==> src/rtl/dadd_pkg.sv <==
// Shared definitions for the dadd arbitration controller: FSM encoding,
// default widths and the layout of the datapath configuration word.
package dadd_pkg;

    localparam int unsigned LOC_AWIDTH_DEF = 32;
    localparam int unsigned LOC_DWIDTH_DEF = 32;
    localparam int unsigned CFG_WIDTH      = 32;

    localparam logic [1:0] ST_RUN   = 2'd0;
    localparam logic [1:0] ST_DRAIN = 2'd1;
    localparam logic [1:0] ST_APPLY = 2'd2;

    // reg_value layout: bit0 enable, bits 5:1 addend
    localparam int unsigned REG_EN_BIT    = 0;
    localparam int unsigned REG_ADD_LSB   = 1;
    localparam int unsigned REG_ADD_MSB   = 5;
    localparam int unsigned REG_ADD_WIDTH = REG_ADD_MSB - REG_ADD_LSB + 1;

    function automatic logic reg_enable(input logic [CFG_WIDTH-1:0] word);
        return word[REG_EN_BIT];
    endfunction

    function automatic logic [REG_ADD_WIDTH-1:0] reg_addend(input logic [CFG_WIDTH-1:0] word);
        return word[REG_ADD_MSB:REG_ADD_LSB];
    endfunction

endpackage

==> src/rtl/dadd_rr_arb.sv <==
// Two-port round-robin arbiter; last_grant==1 means port 1 won last,
// so port 0 takes the first tie out of reset.
module dadd_rr_arb (
    input  logic clk,
    input  logic rst_n,
    input  logic en,
    input  logic valid0,
    input  logic valid1,
    output logic ready0,
    output logic ready1
);

    logic last_grant;

    always_comb begin
        ready0 = en & valid0 & (~valid1 | last_grant);
        ready1 = en & valid1 & (~valid0 | ~last_grant);
    end

    always_ff @(posedge clk or negedge rst_n) begin
        if (!rst_n) begin
            last_grant <= 1'b1;
        end else if (valid0 & ready0) begin
            last_grant <= 1'b0;
        end else if (valid1 & ready1) begin
            last_grant <= 1'b1;
        end
    end

endmodule

==> src/rtl/dadd_arb_ctrl.sv <==
// Arbitrates two requesters onto the dadd datapath, routes results back by
// tag, and swaps the datapath configuration only once the pipe is empty.
module dadd_arb_ctrl
    import dadd_pkg::*;
#(
    parameter int unsigned LOC_AWIDTH = LOC_AWIDTH_DEF,
    parameter int unsigned LOC_DWIDTH = LOC_DWIDTH_DEF
) (
    input  logic                  clk,
    input  logic                  rst_n,
    input  logic                  req0_valid,
    input  logic [LOC_DWIDTH-1:0] req0_data,
    input  logic [LOC_AWIDTH-1:0] req0_addr,
    output logic                  req0_ready,
    input  logic                  req1_valid,
    input  logic [LOC_DWIDTH-1:0] req1_data,
    input  logic [LOC_AWIDTH-1:0] req1_addr,
    output logic                  req1_ready,
    input  logic                  cfg_wr_en,
    input  logic [CFG_WIDTH-1:0]  cfg_wr_data,
    output logic                  cfg_busy,
    output logic                  dadd_in_en,
    output logic [LOC_DWIDTH-1:0] dadd_in,
    output logic [LOC_AWIDTH-1:0] dadd_in_addr,
    output logic [CFG_WIDTH-1:0]  reg_value,
    input  logic                  dadd_out_en,
    input  logic [LOC_DWIDTH-1:0] dadd_out,
    input  logic [LOC_AWIDTH-1:0] dadd_out_addr,
    output logic                  rsp0_en,
    output logic                  rsp1_en,
    output logic [LOC_DWIDTH-1:0] rsp_data,
    output logic [LOC_AWIDTH-1:0] rsp_addr
);

    logic [1:0]           state_q;
    logic [1:0]           state_d;
    logic                 pending_q;
    logic                 pending_d;
    logic [CFG_WIDTH-1:0] shadow_q;
    logic [CFG_WIDTH-1:0] shadow_d;
    logic                 apply_c;
    logic                 run_c;
    logic                 acc0_c;
    logic                 acc1_c;
    logic                 tag1_q;
    logic                 tag2_q;

    assign run_c  = (state_q == ST_RUN);
    assign acc0_c = req0_valid & req0_ready;
    assign acc1_c = req1_valid & req1_ready;

    dadd_rr_arb u_arb (
        .clk    (clk),
        .rst_n  (rst_n),
        .en     (run_c),
        .valid0 (req0_valid),
        .valid1 (req1_valid),
        .ready0 (req0_ready),
        .ready1 (req1_ready)
    );

    // State register with the pending shadow configuration
    always_ff @(posedge clk or negedge rst_n) begin
        if (!rst_n) begin
            state_q   <= ST_RUN;
            pending_q <= 1'b0;
            shadow_q  <= '0;
        end else begin
            state_q   <= state_d;
            pending_q <= pending_d;
            shadow_q  <= shadow_d;
        end
    end

    // Next state; a write landing in APPLY is kept pending and re-drains from RUN
    always_comb begin
        state_d   = state_q;
        pending_d = pending_q;
        shadow_d  = shadow_q;
        apply_c   = 1'b0;
        case (state_q)
            ST_RUN: begin
                if (cfg_wr_en || pending_q) begin
                    state_d = ST_DRAIN;
                end
            end
            ST_DRAIN: begin
                if (!dadd_in_en) begin
                    state_d = ST_APPLY;
                end
            end
            ST_APPLY: begin
                state_d   = ST_RUN;
                apply_c   = 1'b1;
                pending_d = 1'b0;
            end
            default: state_d = ST_RUN;
        endcase
        if (cfg_wr_en) begin
            shadow_d  = cfg_wr_data;
            pending_d = 1'b1;
        end
    end

    // Issue register and tag pipe
    always_ff @(posedge clk or negedge rst_n) begin
        if (!rst_n) begin
            dadd_in_en   <= 1'b0;
            dadd_in      <= '0;
            dadd_in_addr <= '0;
            tag1_q       <= 1'b0;
            tag2_q       <= 1'b0;
        end else begin
            dadd_in_en <= acc0_c | acc1_c;
            tag1_q     <= acc1_c;
            tag2_q     <= tag1_q;
            if (acc0_c) begin
                dadd_in      <= req0_data;
                dadd_in_addr <= req0_addr;
            end else if (acc1_c) begin
                dadd_in      <= req1_data;
                dadd_in_addr <= req1_addr;
            end
        end
    end

    // Configuration only changes in APPLY, when nothing is being issued
    always_ff @(posedge clk or negedge rst_n) begin
        if (!rst_n) begin
            reg_value <= '0;
        end else if (apply_c) begin
            reg_value <= shadow_q;
        end
    end

    assign cfg_busy = pending_q | ~run_c;
    assign rsp0_en  = dadd_out_en & ~tag2_q;
    assign rsp1_en  = dadd_out_en & tag2_q;
    assign rsp_data = dadd_out;
    assign rsp_addr = dadd_out_addr;

endmodule

==> config.mk <==
export PLATFORM = ihp-sg13g2
export DESIGN_NAME = dadd_arb_ctrl
export DESIGN_NICKNAME = d
export VERILOG_FILES = /design/src/rtl/dadd_pkg.sv /design/src/rtl/dadd_rr_arb.sv /design/src/rtl/dadd_arb_ctrl.sv
export SDC_FILE = /design/constraint.sdc
export NUM_CORES = 1
export LEC_CHECK = 0
export CORE_MARGIN = 20
export CORE_UTILIZATION = 25
export DETAILED_ROUTE_END_ITERATION = 10
export DONT_BUFFER_PORTS = 1
export PLACE_DENSITY_LB_ADDON = 0.2
export SLEW_MARGIN = 0
export SYNTH_ARGS = -nofsm -noshare
export SYNTH_HDL_FRONTEND = slang
export SYNTH_SLANG_ARGS = --single-unit
==> constraint.sdc <==
create_clock -name clk -period 0.84 [get_ports clk]
set_input_delay 0.042 -clock clk [delete_from_list [all_inputs] [get_ports clk]]
set_output_delay 0.042 -clock clk [all_outputs]
set_load 0.01 [all_outputs]
==> metrics, run 1 <==
GRT Overall Usage 5.921%; vias in the first global route 5,060; sequential share of the synthesized area 58.42%; worst r2r dst dadd_in[22]$_DFFE_PN0P_; DR WL Metal4 753 um; Worst setup EP type flop; H-tree depth 5; vias 4,967; Cell Rows 55; reg-to-reg startpoint state_q[0]$_DFFE_PN0P_; num ports 396; TritonRoute pass-1 iters 4; status complete, but fails checks; CP peak stage delay 0.18 ns; Clock Tree Buf Depth 3; fin crit share 130.0%; most frequent cells in the layout dlygate4sd3_1, dfrbpq_1, inv_1; # Max-Cap Violations 0; largest net degree at the start of global routing 136; CP dominant cell by count buf_16; Vias/cell 6.209; Hold Crit Class in -> async; final cell count without fillers 800; core area 0.04421 mm2; Max Clk Rate 0.9155 GHz; Peak VDD IR 0.01542 V; Metal2 WL 15.17 mm; worst slew pin tran 0.2091 ns; syn nets 808; Crit Path Category reg -> reg; Worst Skew 0.01750 ns; GRT overflow 0; final net count 1,024; Pwr per Cell Area 1741 mW/mm2; Register-to-Register Setup Slack -0.25 ns; Leak Pwr 1918 nW; R2R depth 9; Root Driver buf_8; # Taps 0; antenna diode count 0; Die Ht 252.8 um; post-synthesis register bit count 135; WP data arrival 1.32 ns; final WL 30.78 mm; initial core utilization 25.61%; RSZ-0062 raised after global routing true; Ys Warns 1; Metal3 wire len 14.85 mm; Area growth syn-to-layout 48.02%; Syn Inst Count 578; placed cells 542; Post-Syn Area 0.01132 mm2; register area 0.006617 mm2; CTS tree built; clock latency on the worst-skew pair 0.37 ns; Multi-input gate area 0.003362 mm2; Total Die Area 0.06392 mm2; final worst path period need 1.092 ns; crit path launch type flop; slowest library cell on the worst path dfrbpq_2; crit path buf inv count 5; clk slew on worst S/H paths 0.03 ns; Routed WL per cell 38.47 um; CP max FO 7; Worst EP required 1.07 ns; Final Hold Vio Count 135; global-route wire length before repair 41.86 mm; delay-heaviest family, CP buffers and inverters; clock buffer count from CTS 49; # setup viols final 97; crit-path cells nor2_2 > nand3_1 > buf_4 > inv_4 > buf_16 > buf_8 > buf_16 > a21oi_1 > a22oi_1; Routed Antenna Nets 0; slew margin rel. 91.66%; Num Clock Sinks 135; Residual DRC 0; commonest non-fill, non-tap cell in the layout dlygate4sd3_1; fill count 2,586; synthesized area per cell 19.59 um2; Post-DP HPWL 20.81 mm; failing checks negative hold slack, max-fanout violations, negative setup slack; final worst setup slack -0.2523 ns; die span in x 252.8 um; input/output buffers 0; initial antenna violation count 0; max-fanout violation count 1; RePlAce Congestion 0.6307; Distinct cells, synth 21; max-slew violations 0; First DRT Iteration DRCs 183; Fin Hold WS -0.2129 ns; share of cells above drive strength 1 21.50%
## synth_stat cells
cell type	n	area share (%)
a21oi_1	31	2.5
a21oi_2	33	4.2
a22oi_1	64	6.1
and2_1	1	0.080
and3_1	1	0.11
buf_1	69	4.4
buf_16	6	2.4
buf_2	13	1.0
buf_4	14	1.8
dfrbpq_1	135	58
inv_1	66	3.2
inv_4	1	0.096
mux2_1	64	10
nand2_1	66	4.2
nand2b_1	4	0.32
nand3_1	1	0.080
nor2_1	1	0.064
nor2_2	1	0.096
nor2b_1	4	0.32
nor3_1	2	0.16
o21ai_1	1	0.080
## registers in the layout, indices dropped and copies added, names as in the netlist
name,flops
dadd_in,32
dadd_in_addr,32
dadd_in_en,1
pending_q,1
reg_value,32
shadow_q,32
state_q,2
tag1_q,1
tag2_q,1
u_arb.last_grant,1
## per-stage QoR
stage          cell area (um2)  setup TNS, ns  utilization (%)  total power [mW]  setup WS, ns
6_report                 16760         -11.85            37.92             29.17       -0.2523
3_5_place_dp             11460         -11.73            25.91             19.44       -0.1961
4_1_cts                  15490         -15.41            35.03             28.95       -0.2974
2_1_floorplan            11360        -0.6662                -             17.02      -0.01432
3_3_place_gp             11460         -10.50            25.91             19.31       -0.1619
5_1_grt                  16760         -17.12            37.92             30.51       -0.3127
## worst reg2reg max path, delay by kind of cell (launching register included)
kind	cells	stage delay, ns
buffers and inverters	5	0.40
AND/OR/NAND/NOR	2	0.17
flip-flops	1	0.18
AO/OA/AOI/OAI	2	0.21
## worst max path at each step
| stage | slack [ns] | endpoint | cells after the start | start |
|---|---|---|---|---|
| 2_1_floorplan | -0.01 | dadd_in_addr[10]$_DFFE_PN0P_ | 8 | state_q[0]$_DFFE_PN0P_ |
| 3_3_place_gp | -0.16 | dadd_in[12]$_DFFE_PN0P_ | 8 | state_q[0]$_DFFE_PN0P_ |
| 3_5_place_dp | -0.20 | dadd_in[22]$_DFFE_PN0P_ | 6 | state_q[0]$_DFFE_PN0P_ |
| 4_1_cts | -0.30 | req0_ready | 7 | state_q[1]$_DFFE_PN0P_ |
| 5_1_grt | -0.31 | req0_ready | 7 | state_q[0]$_DFFE_PN0P_ |
| 6_report | -0.25 | dadd_in[22]$_DFFE_PN0P_ | 9 | state_q[0]$_DFFE_PN0P_ |
## logic make-up (layout without fill, tap and decap cells)
group	count (synthesis)	in the layout	synth area share (%)
buffers and inverters	169	391	12.93
DFF	135	135	58.42
AOI/OAI and AO/OA	129	129	12.93
and+or+nand+nor	81	81	5.465
muxes	64	64	10.26
## metal layers
layer   global-route usage [%]  part of all wire [%]  vias to the layer above
Metal5                       0                     0                        -
Metal4                  0.3245                   2.4                        0
Metal1                       -                     -                     2422
Metal2                   13.03                    49                     2397
Metal3                   10.56                    48                      148
## where the power goes
| part | internal (mW) | switching (mW) | total [mW] |
|---|---|---|---|
| registers | 12.1 | 1.81 | 13.9 |
| clock network | 5.68 | 2.47 | 8.15 |
| logic | 4.33 | 2.76 | 7.09 |
| total | 22.1 | 7.05 | 29.2 |
## area by class of cell
class / count / area share, %
Timing Repair Buffer: 267 / 29.01
Clock inverter: 7 / 0.2273
Multi-Input combinational cell: 274 / 20.06
Sequential cell: 135 / 39.48
Clock buffer: 50 / 9.017
Inverter: 67 / 2.208
## what timing repair did
action | 4_1_cts | 5_1_grt
gates resized for setup | 48 | 17
endpoints found under the setup margin | 98 | 101
pin swaps | 5 | 5
setup buffers | 11 | 1
hold buffers | 122 | 70
hold endpoints to repair | 154 | 120
Note: power is estimated with default switching activity, not from simulation.
==> run 2: changes to the inputs <==
--- a/config.mk
+++ b/config.mk
@@ -5,6 +5,7 @@
 export SDC_FILE = /design/constraint.sdc
 export NUM_CORES = 1
 export LEC_CHECK = 0
+export CORE_ASPECT_RATIO = 1.4
 export CORE_MARGIN = 20
 export CORE_UTILIZATION = 25
 export DETAILED_ROUTE_END_ITERATION = 10
==> metrics, run 2 (synthesized netlist as in run 1, its figures left out) <==
Setup WS pre-CTS -0.2753 ns; Routed WL per cell 38.31 um; antenna diode count 0; worst slew pin tran 0.2579 ns; Vias/cell 6.274; Fin Hold WS -0.2105 ns; # Taps 0; most frequent cells in the layout dlygate4sd3_1, dfrbpq_1, inv_1; switching share of power 24.07%; GRT Overall Usage 5.862%; # Max-Cap Violations 0; Seq pwr share 48.8%; vias in the first global route 5,031; slowest library cell on the worst path dfrbpq_2; die span in x 219.9 um; CP peak stage delay 0.18 ns; final worst setup slack -0.2521 ns; num ports 396; GRT overflow 0; worst r2r dst dadd_in[10]$_DFFE_PN0P_; CTS tree built; Total Die Area 0.06416 mm2; Worst Skew 0.002752 ns; Num Clock Sinks 135; vias 4,988; sw power 6.858 mW; crit-path cells nor2_2 > nand3_1 > buf_8 > buf_2 > buf_8 > buf_4 > buf_8 > nand2_1 > a22oi_1; post-route setup TNS -14.35 ns; clock buffer count from CTS 49; Area after DPL 0.01121 mm2; Register-to-Register Setup Slack -0.25 ns; Clk pwr share 28.4%; Area growth syn-to-layout 45.39%; Die Ht 291.8 um; final WL 30.46 mm; # setup viols final 100; R2R depth 9; Max Clk Rate 0.9156 GHz; Final Hold Vio Count 135; CP Capture Point dadd_in[10]$_DFFE_PN0P_; CP startpoint state_q[1]$_DFFE_PN0P_; Cell Rows 65; largest net degree at the start of global routing 136; Multi-input gate area 0.003308 mm2; First DRT Iteration DRCs 285; Leak Pwr 1929 nW; reg-to-reg startpoint state_q[1]$_DFFE_PN0P_; Pwr Total 28.49 mW; Internal Power 21.63 mW; Residual DRC 0; WP data arrival 1.33 ns; fin crit share 130.0%; max-fanout violation count 1; Routed Antenna Nets 0; crit path buf inv count 5; clk slew on worst S/H paths 0.03 ns; fill count 2,574; Post-DP HPWL 20.89 mm; global-route wire length before repair 40.92 mm; delay-heaviest family, CP buffers and inverters; input/output buffers 0; Peak VDD IR 0.02285 V; crit path launch type flop; Worst path depth 9; RePlAce Congestion 0.5941; initial core utilization 25.67%; TritonRoute pass-1 iters 5; final worst path period need 1.092 ns; final net count 1,019; H-tree depth 5; combinational power share 22.8%; initial antenna violation count 1; Worst setup EP type flop; CP max FO 8; failing checks negative hold slack, max-fanout violations, negative setup slack; Pwr per Cell Area 1730 mW/mm2; Root Driver buf_8; Hold Crit Class in -> async; slew margin rel. 89.71%; status complete, but fails checks; CP dominant cell by count buf_8; Final Cell Area 0.01646 mm2; core area 0.04411 mm2; Worst EP required 1.08 ns; register area 0.006617 mm2; max-slew violations 0; clock latency on the worst-skew pair 0.37 ns; Clock Tree Buf Depth 3; Crit Path Category reg -> reg; RSZ-0062 raised after global routing true; share of cells above drive strength 1 20.25%; commonest non-fill, non-tap cell in the layout dlygate4sd3_1
## run 2: layer usage
metal   vias up  GRT usage [%]  routed length, um
Metal1     2427              -                  -
Metal2     2432          13.53              14890
Metal3      129          10.01              14660
Metal4        0         0.2814                904
Metal5        -              0                  0
## run 2: power by group through the flow
stage          registers (mW)  logic [mW]  clock network [mW]
2_1_floorplan            13.3        3.75                   0
3_3_place_gp             14.1        4.81                   0
3_5_place_dp             14.0        4.99                   0
4_1_cts                  14.0        5.91                8.23
5_1_grt                  14.2        7.05                8.55
6_report                 13.9        6.50                8.08
## run 2: how the worst min path moves through the flow
| stage | end | slack [ns] | from |
|---|---|---|---|
| floorplan | dadd_in[0]$_DFFE_PN0P_ | 0.14 | rst_n |
| detailed placement | rsp_addr[11] | 0.08 | dadd_out_addr[11] |
| global placement | rsp_addr[11] | 0.08 | dadd_out_addr[11] |
| CTS | dadd_in[8]$_DFFE_PN0P_ | -0.22 | req0_data[8] |
| global route | dadd_in[25]$_DFFE_PN0P_ | -0.22 | rst_n |
| finish | dadd_in[24]$_DFFE_PN0P_ | -0.21 | rst_n |
## run 2: what timing repair did
| item | in CTS | in global routing |
|---|---|---|
| pin swaps | 5 | 3 |
| setup buffers | 9 | 4 |
| hold endpoints to repair | 235 | 137 |
| hold buffers | 121 | 70 |
| setup endpoints to repair | 98 | 102 |
| gates resized for setup | 35 | 17 |
## run 2: through the flow
| stage | std cells | utilization, % |
|---|---|---|
| 4_1_cts | 724 | 34.31 |
| 5_1_grt | 795 | 37.33 |
| 3_5_place_dp | 537 | 25.43 |
| 3_3_place_gp | 537 | 25.43 |
| 6_report | 795 | 37.33 |
| 2_1_floorplan | 578 | - |
## run 2: layout make-up
cell class              instances  area share (%)
clock buffers                  50           9.180
clock inverters                 7          0.2314
inverters                      67           2.391
multi-input cells             274           20.09
flip-flops and latches        135           40.19
repair buffers                262           27.91
## run 2: worst reg2reg max path: stages, from the launching register on
cell	delay (ns)
dfrbpq_2	0.18
nor2_2	0.06
nand3_1	0.13
buf_8	0.13
buf_2	0.10
buf_8	0.08
buf_4	0.09
buf_8	0.09
nand2_1	0.04
a22oi_1	0.05
==> run 3: changes to the inputs <==
--- a/config.mk
+++ b/config.mk
@@ -5,6 +5,7 @@
 export SDC_FILE = /design/constraint.sdc
 export NUM_CORES = 1
 export LEC_CHECK = 0
+export ABC_AREA = 1
 export CORE_ASPECT_RATIO = 1.4
 export CORE_MARGIN = 20
 export CORE_UTILIZATION = 25
==> metrics, run 3 <==
CP peak stage delay 0.18 ns; vias in the first global route 7,044; core area 0.04799 mm2; synthesized area per cell 13.84 um2; die span in x 227.0 um; Routed WL per cell 31.88 um; failing checks negative hold slack, max-fanout violations, negative setup slack; # setup viols final 135; max-fanout violation count 3; RePlAce Congestion 0.5845; max-slew violations 0; Synth area leaders dfrbpq_1, nand2_1, nand3_1; Die Ht 301.8 um; Pwr Total 32.36 mW; CP max FO 8; clock buffer count from CTS 49; initial antenna violation count 0; Distinct cells, synth 18; Metal2 WL 18.15 mm; final net count 1,377; crit path buf inv count 6; share of cells above drive strength 1 22.92%; clk slew on worst S/H paths 0.03 ns; Area after DPL 0.01269 mm2; # Taps 0; num ports 396; delay-heaviest family, CP buffers and inverters; Worst Skew 0.02269 ns; Worst EP required 1.10 ns; Final Hold Vio Count 70; Clock Tree Buf Depth 3; Post-synth top cells nand2_1, inv_1, dfrbpq_1; final worst path period need 1.178 ns; GRT overflow 0; slew margin rel. 73.68%; crit path launch type flop; Root Driver buf_8; crit-path cells nor2_2 > nand3_1 > buf_1 > nand2_2 > inv_4 > buf_8 > buf_8 > buf_16 > buf_16 > nand2_2 > nand2_1; largest area contributor in the netlist dfrbpq_1; vias 6,500; antenna diode count 0; Max Clk Rate 0.8492 GHz; sequential share of the synthesized area 54.04%; post-synthesis register bit count 135; Hold Crit Class in -> async; Leak Pwr 2007 nW; RSZ-0062 raised after global routing true; H-tree depth 5; Post-DP HPWL 24.53 mm; Final Cell Area 0.01944 mm2; DR WL Metal4 1.672 mm; worst r2r dst dadd_in[24]$_DFFE_PN0P_; most frequent cells in the layout dlygate4sd3_1, inv_1, nand2_1; First DRT Iteration DRCs 286; Register-to-Register Setup Slack -0.34 ns; syn nets 1,114; reg-to-reg startpoint state_q[0]$_DFFE_PN0P_; global-route wire length before repair 53.65 mm; Total Die Area 0.06850 mm2; fin crit share 140.2%; worst slew pin tran 0.6600 ns; Ys Warns 1; fin util 40.50%; initial core utilization 25.50%; Routed Antenna Nets 0; # Max-Cap Violations 0; R2R depth 11; Post-Syn Area 0.01224 mm2; Worst setup EP type flop; CTS tree built; Syn Inst Count 884; final WL 36.73 mm; input/output buffers 0; Num Clock Sinks 135; commonest non-fill, non-tap cell in the layout dlygate4sd3_1; final worst setup slack -0.3375 ns; Peak VDD IR 0.02734 V; GRT Overall Usage 7.043%; Setup WS pre-CTS -0.3441 ns; Area growth syn-to-layout 58.84%; TritonRoute pass-1 iters 4; Fin Hold WS -0.1776 ns; WP data arrival 1.44 ns; Cell Rows 68; Crit Path Category reg -> reg; Pwr per Cell Area 1664 mW/mm2; slowest library cell on the worst path dfrbpq_2; clock latency on the worst-skew pair 0.38 ns; Metal3 wire len 16.90 mm; Residual DRC 0; share of the synthesized area in the top cell type 54.04%; status complete, but fails checks; largest net degree at the start of global routing 136; Vias/cell 5.642; top-count cell post-synth nand2_1; main flop type after synthesis dfrbpq_1
[run 3: cell count changes after synthesis, sizes merged, moves of 32 or more]
cell   before  now
a22oi      64    0
mux2       64    0
inv        67  169
nor2        2   34
o21ai       1   35
nand3       1  131
nand2      66  229
[run 3: kinds of logic (layout without fill, tap and decap cells)]
kind of cell           Yosys count  after routing  synth area share (%)
DFF                            135            135                 54.04
buffers and inverters          283            551                 15.23
AOI/OAI and AO/OA               69             69                 5.145
and+or+nand+nor                397            397                 25.59
[run 3: per-stage QoR]
step | TNS (ns) | instances
4_1_cts | -23.34 | 1136
2_1_floorplan | -1.968 | 884
5_1_grt | -37.72 | 1152
3_3_place_gp | -11.65 | 864
3_5_place_dp | -16.03 | 865
6_report | -22.91 | 1152
[run 3: how the worst max path moves through the flow]
stage                                      start                      endpoint  slack (ns)  cells past startpoint
final                     state_q[0]$_DFFE_PN0P_       dadd_in[24]$_DFFE_PN0P_       -0.34                     11
after CTS                 state_q[1]$_DFFE_PN0P_  dadd_in_addr[22]$_DFFE_PN0P_       -0.29                      8
after global placement    state_q[0]$_DFFE_PN0P_  dadd_in_addr[14]$_DFFE_PN0P_       -0.20                      8
after floorplan           state_q[0]$_DFFE_PN0P_  dadd_in_addr[10]$_DFFE_PN0P_       -0.03                      8
after detailed placement  state_q[0]$_DFFE_PN0P_        dadd_in[1]$_DFFE_PN0P_       -0.34                      9
after global routing      state_q[0]$_DFFE_PN0P_  dadd_in_addr[13]$_DFFE_PN0P_       -0.46                      9
[run 3: timing repair]
item,in CTS,in global routing
cloned,0,0
hold buffers,188,3
setup buffers,34,18
pin swaps,58,34
setup endpoints to repair,98,111
endpoints found under the hold margin,163,45
resized for setup,148,95
[run 3: routing by layer]
| metal | vias up | GRT usage, % | part of all wire, % |
|---|---|---|---|
| Metal3 | 209 | 11.36 | 46 |
| Metal2 | 3015 | 16.69 | 49 |
| Metal5 | - | 0 | 0 |
| Metal1 | 3276 | - | - |
| Metal4 | 0 | 0.8022 | 4.6 |
[run 3: worst reg2reg max path: cells and delay by family (launching register included)]
family | cells | stage delay, ns
AND/OR/NAND/NOR | 5 | 0.39
buffers and inverters | 6 | 0.48
flip-flops | 1 | 0.18
[run 3: area by class of cell]
class | instances | area, um2
inverter | 169 | 950.7
timing repair buffer | 326 | 6169
sequential | 135 | 6617
clock inverter | 7 | 38.10
clock buffer | 49 | 1504
fill | 2836 | 28560
multi-input combinational | 466 | 4160
[run 3: where the power goes]
part,switching (mW),total (mW),internal (mW)
combinational,3.95,10.0,6.06
clock,2.49,8.16,5.67
sequential,1.97,14.2,12.2
total,8.40,32.4,23.9
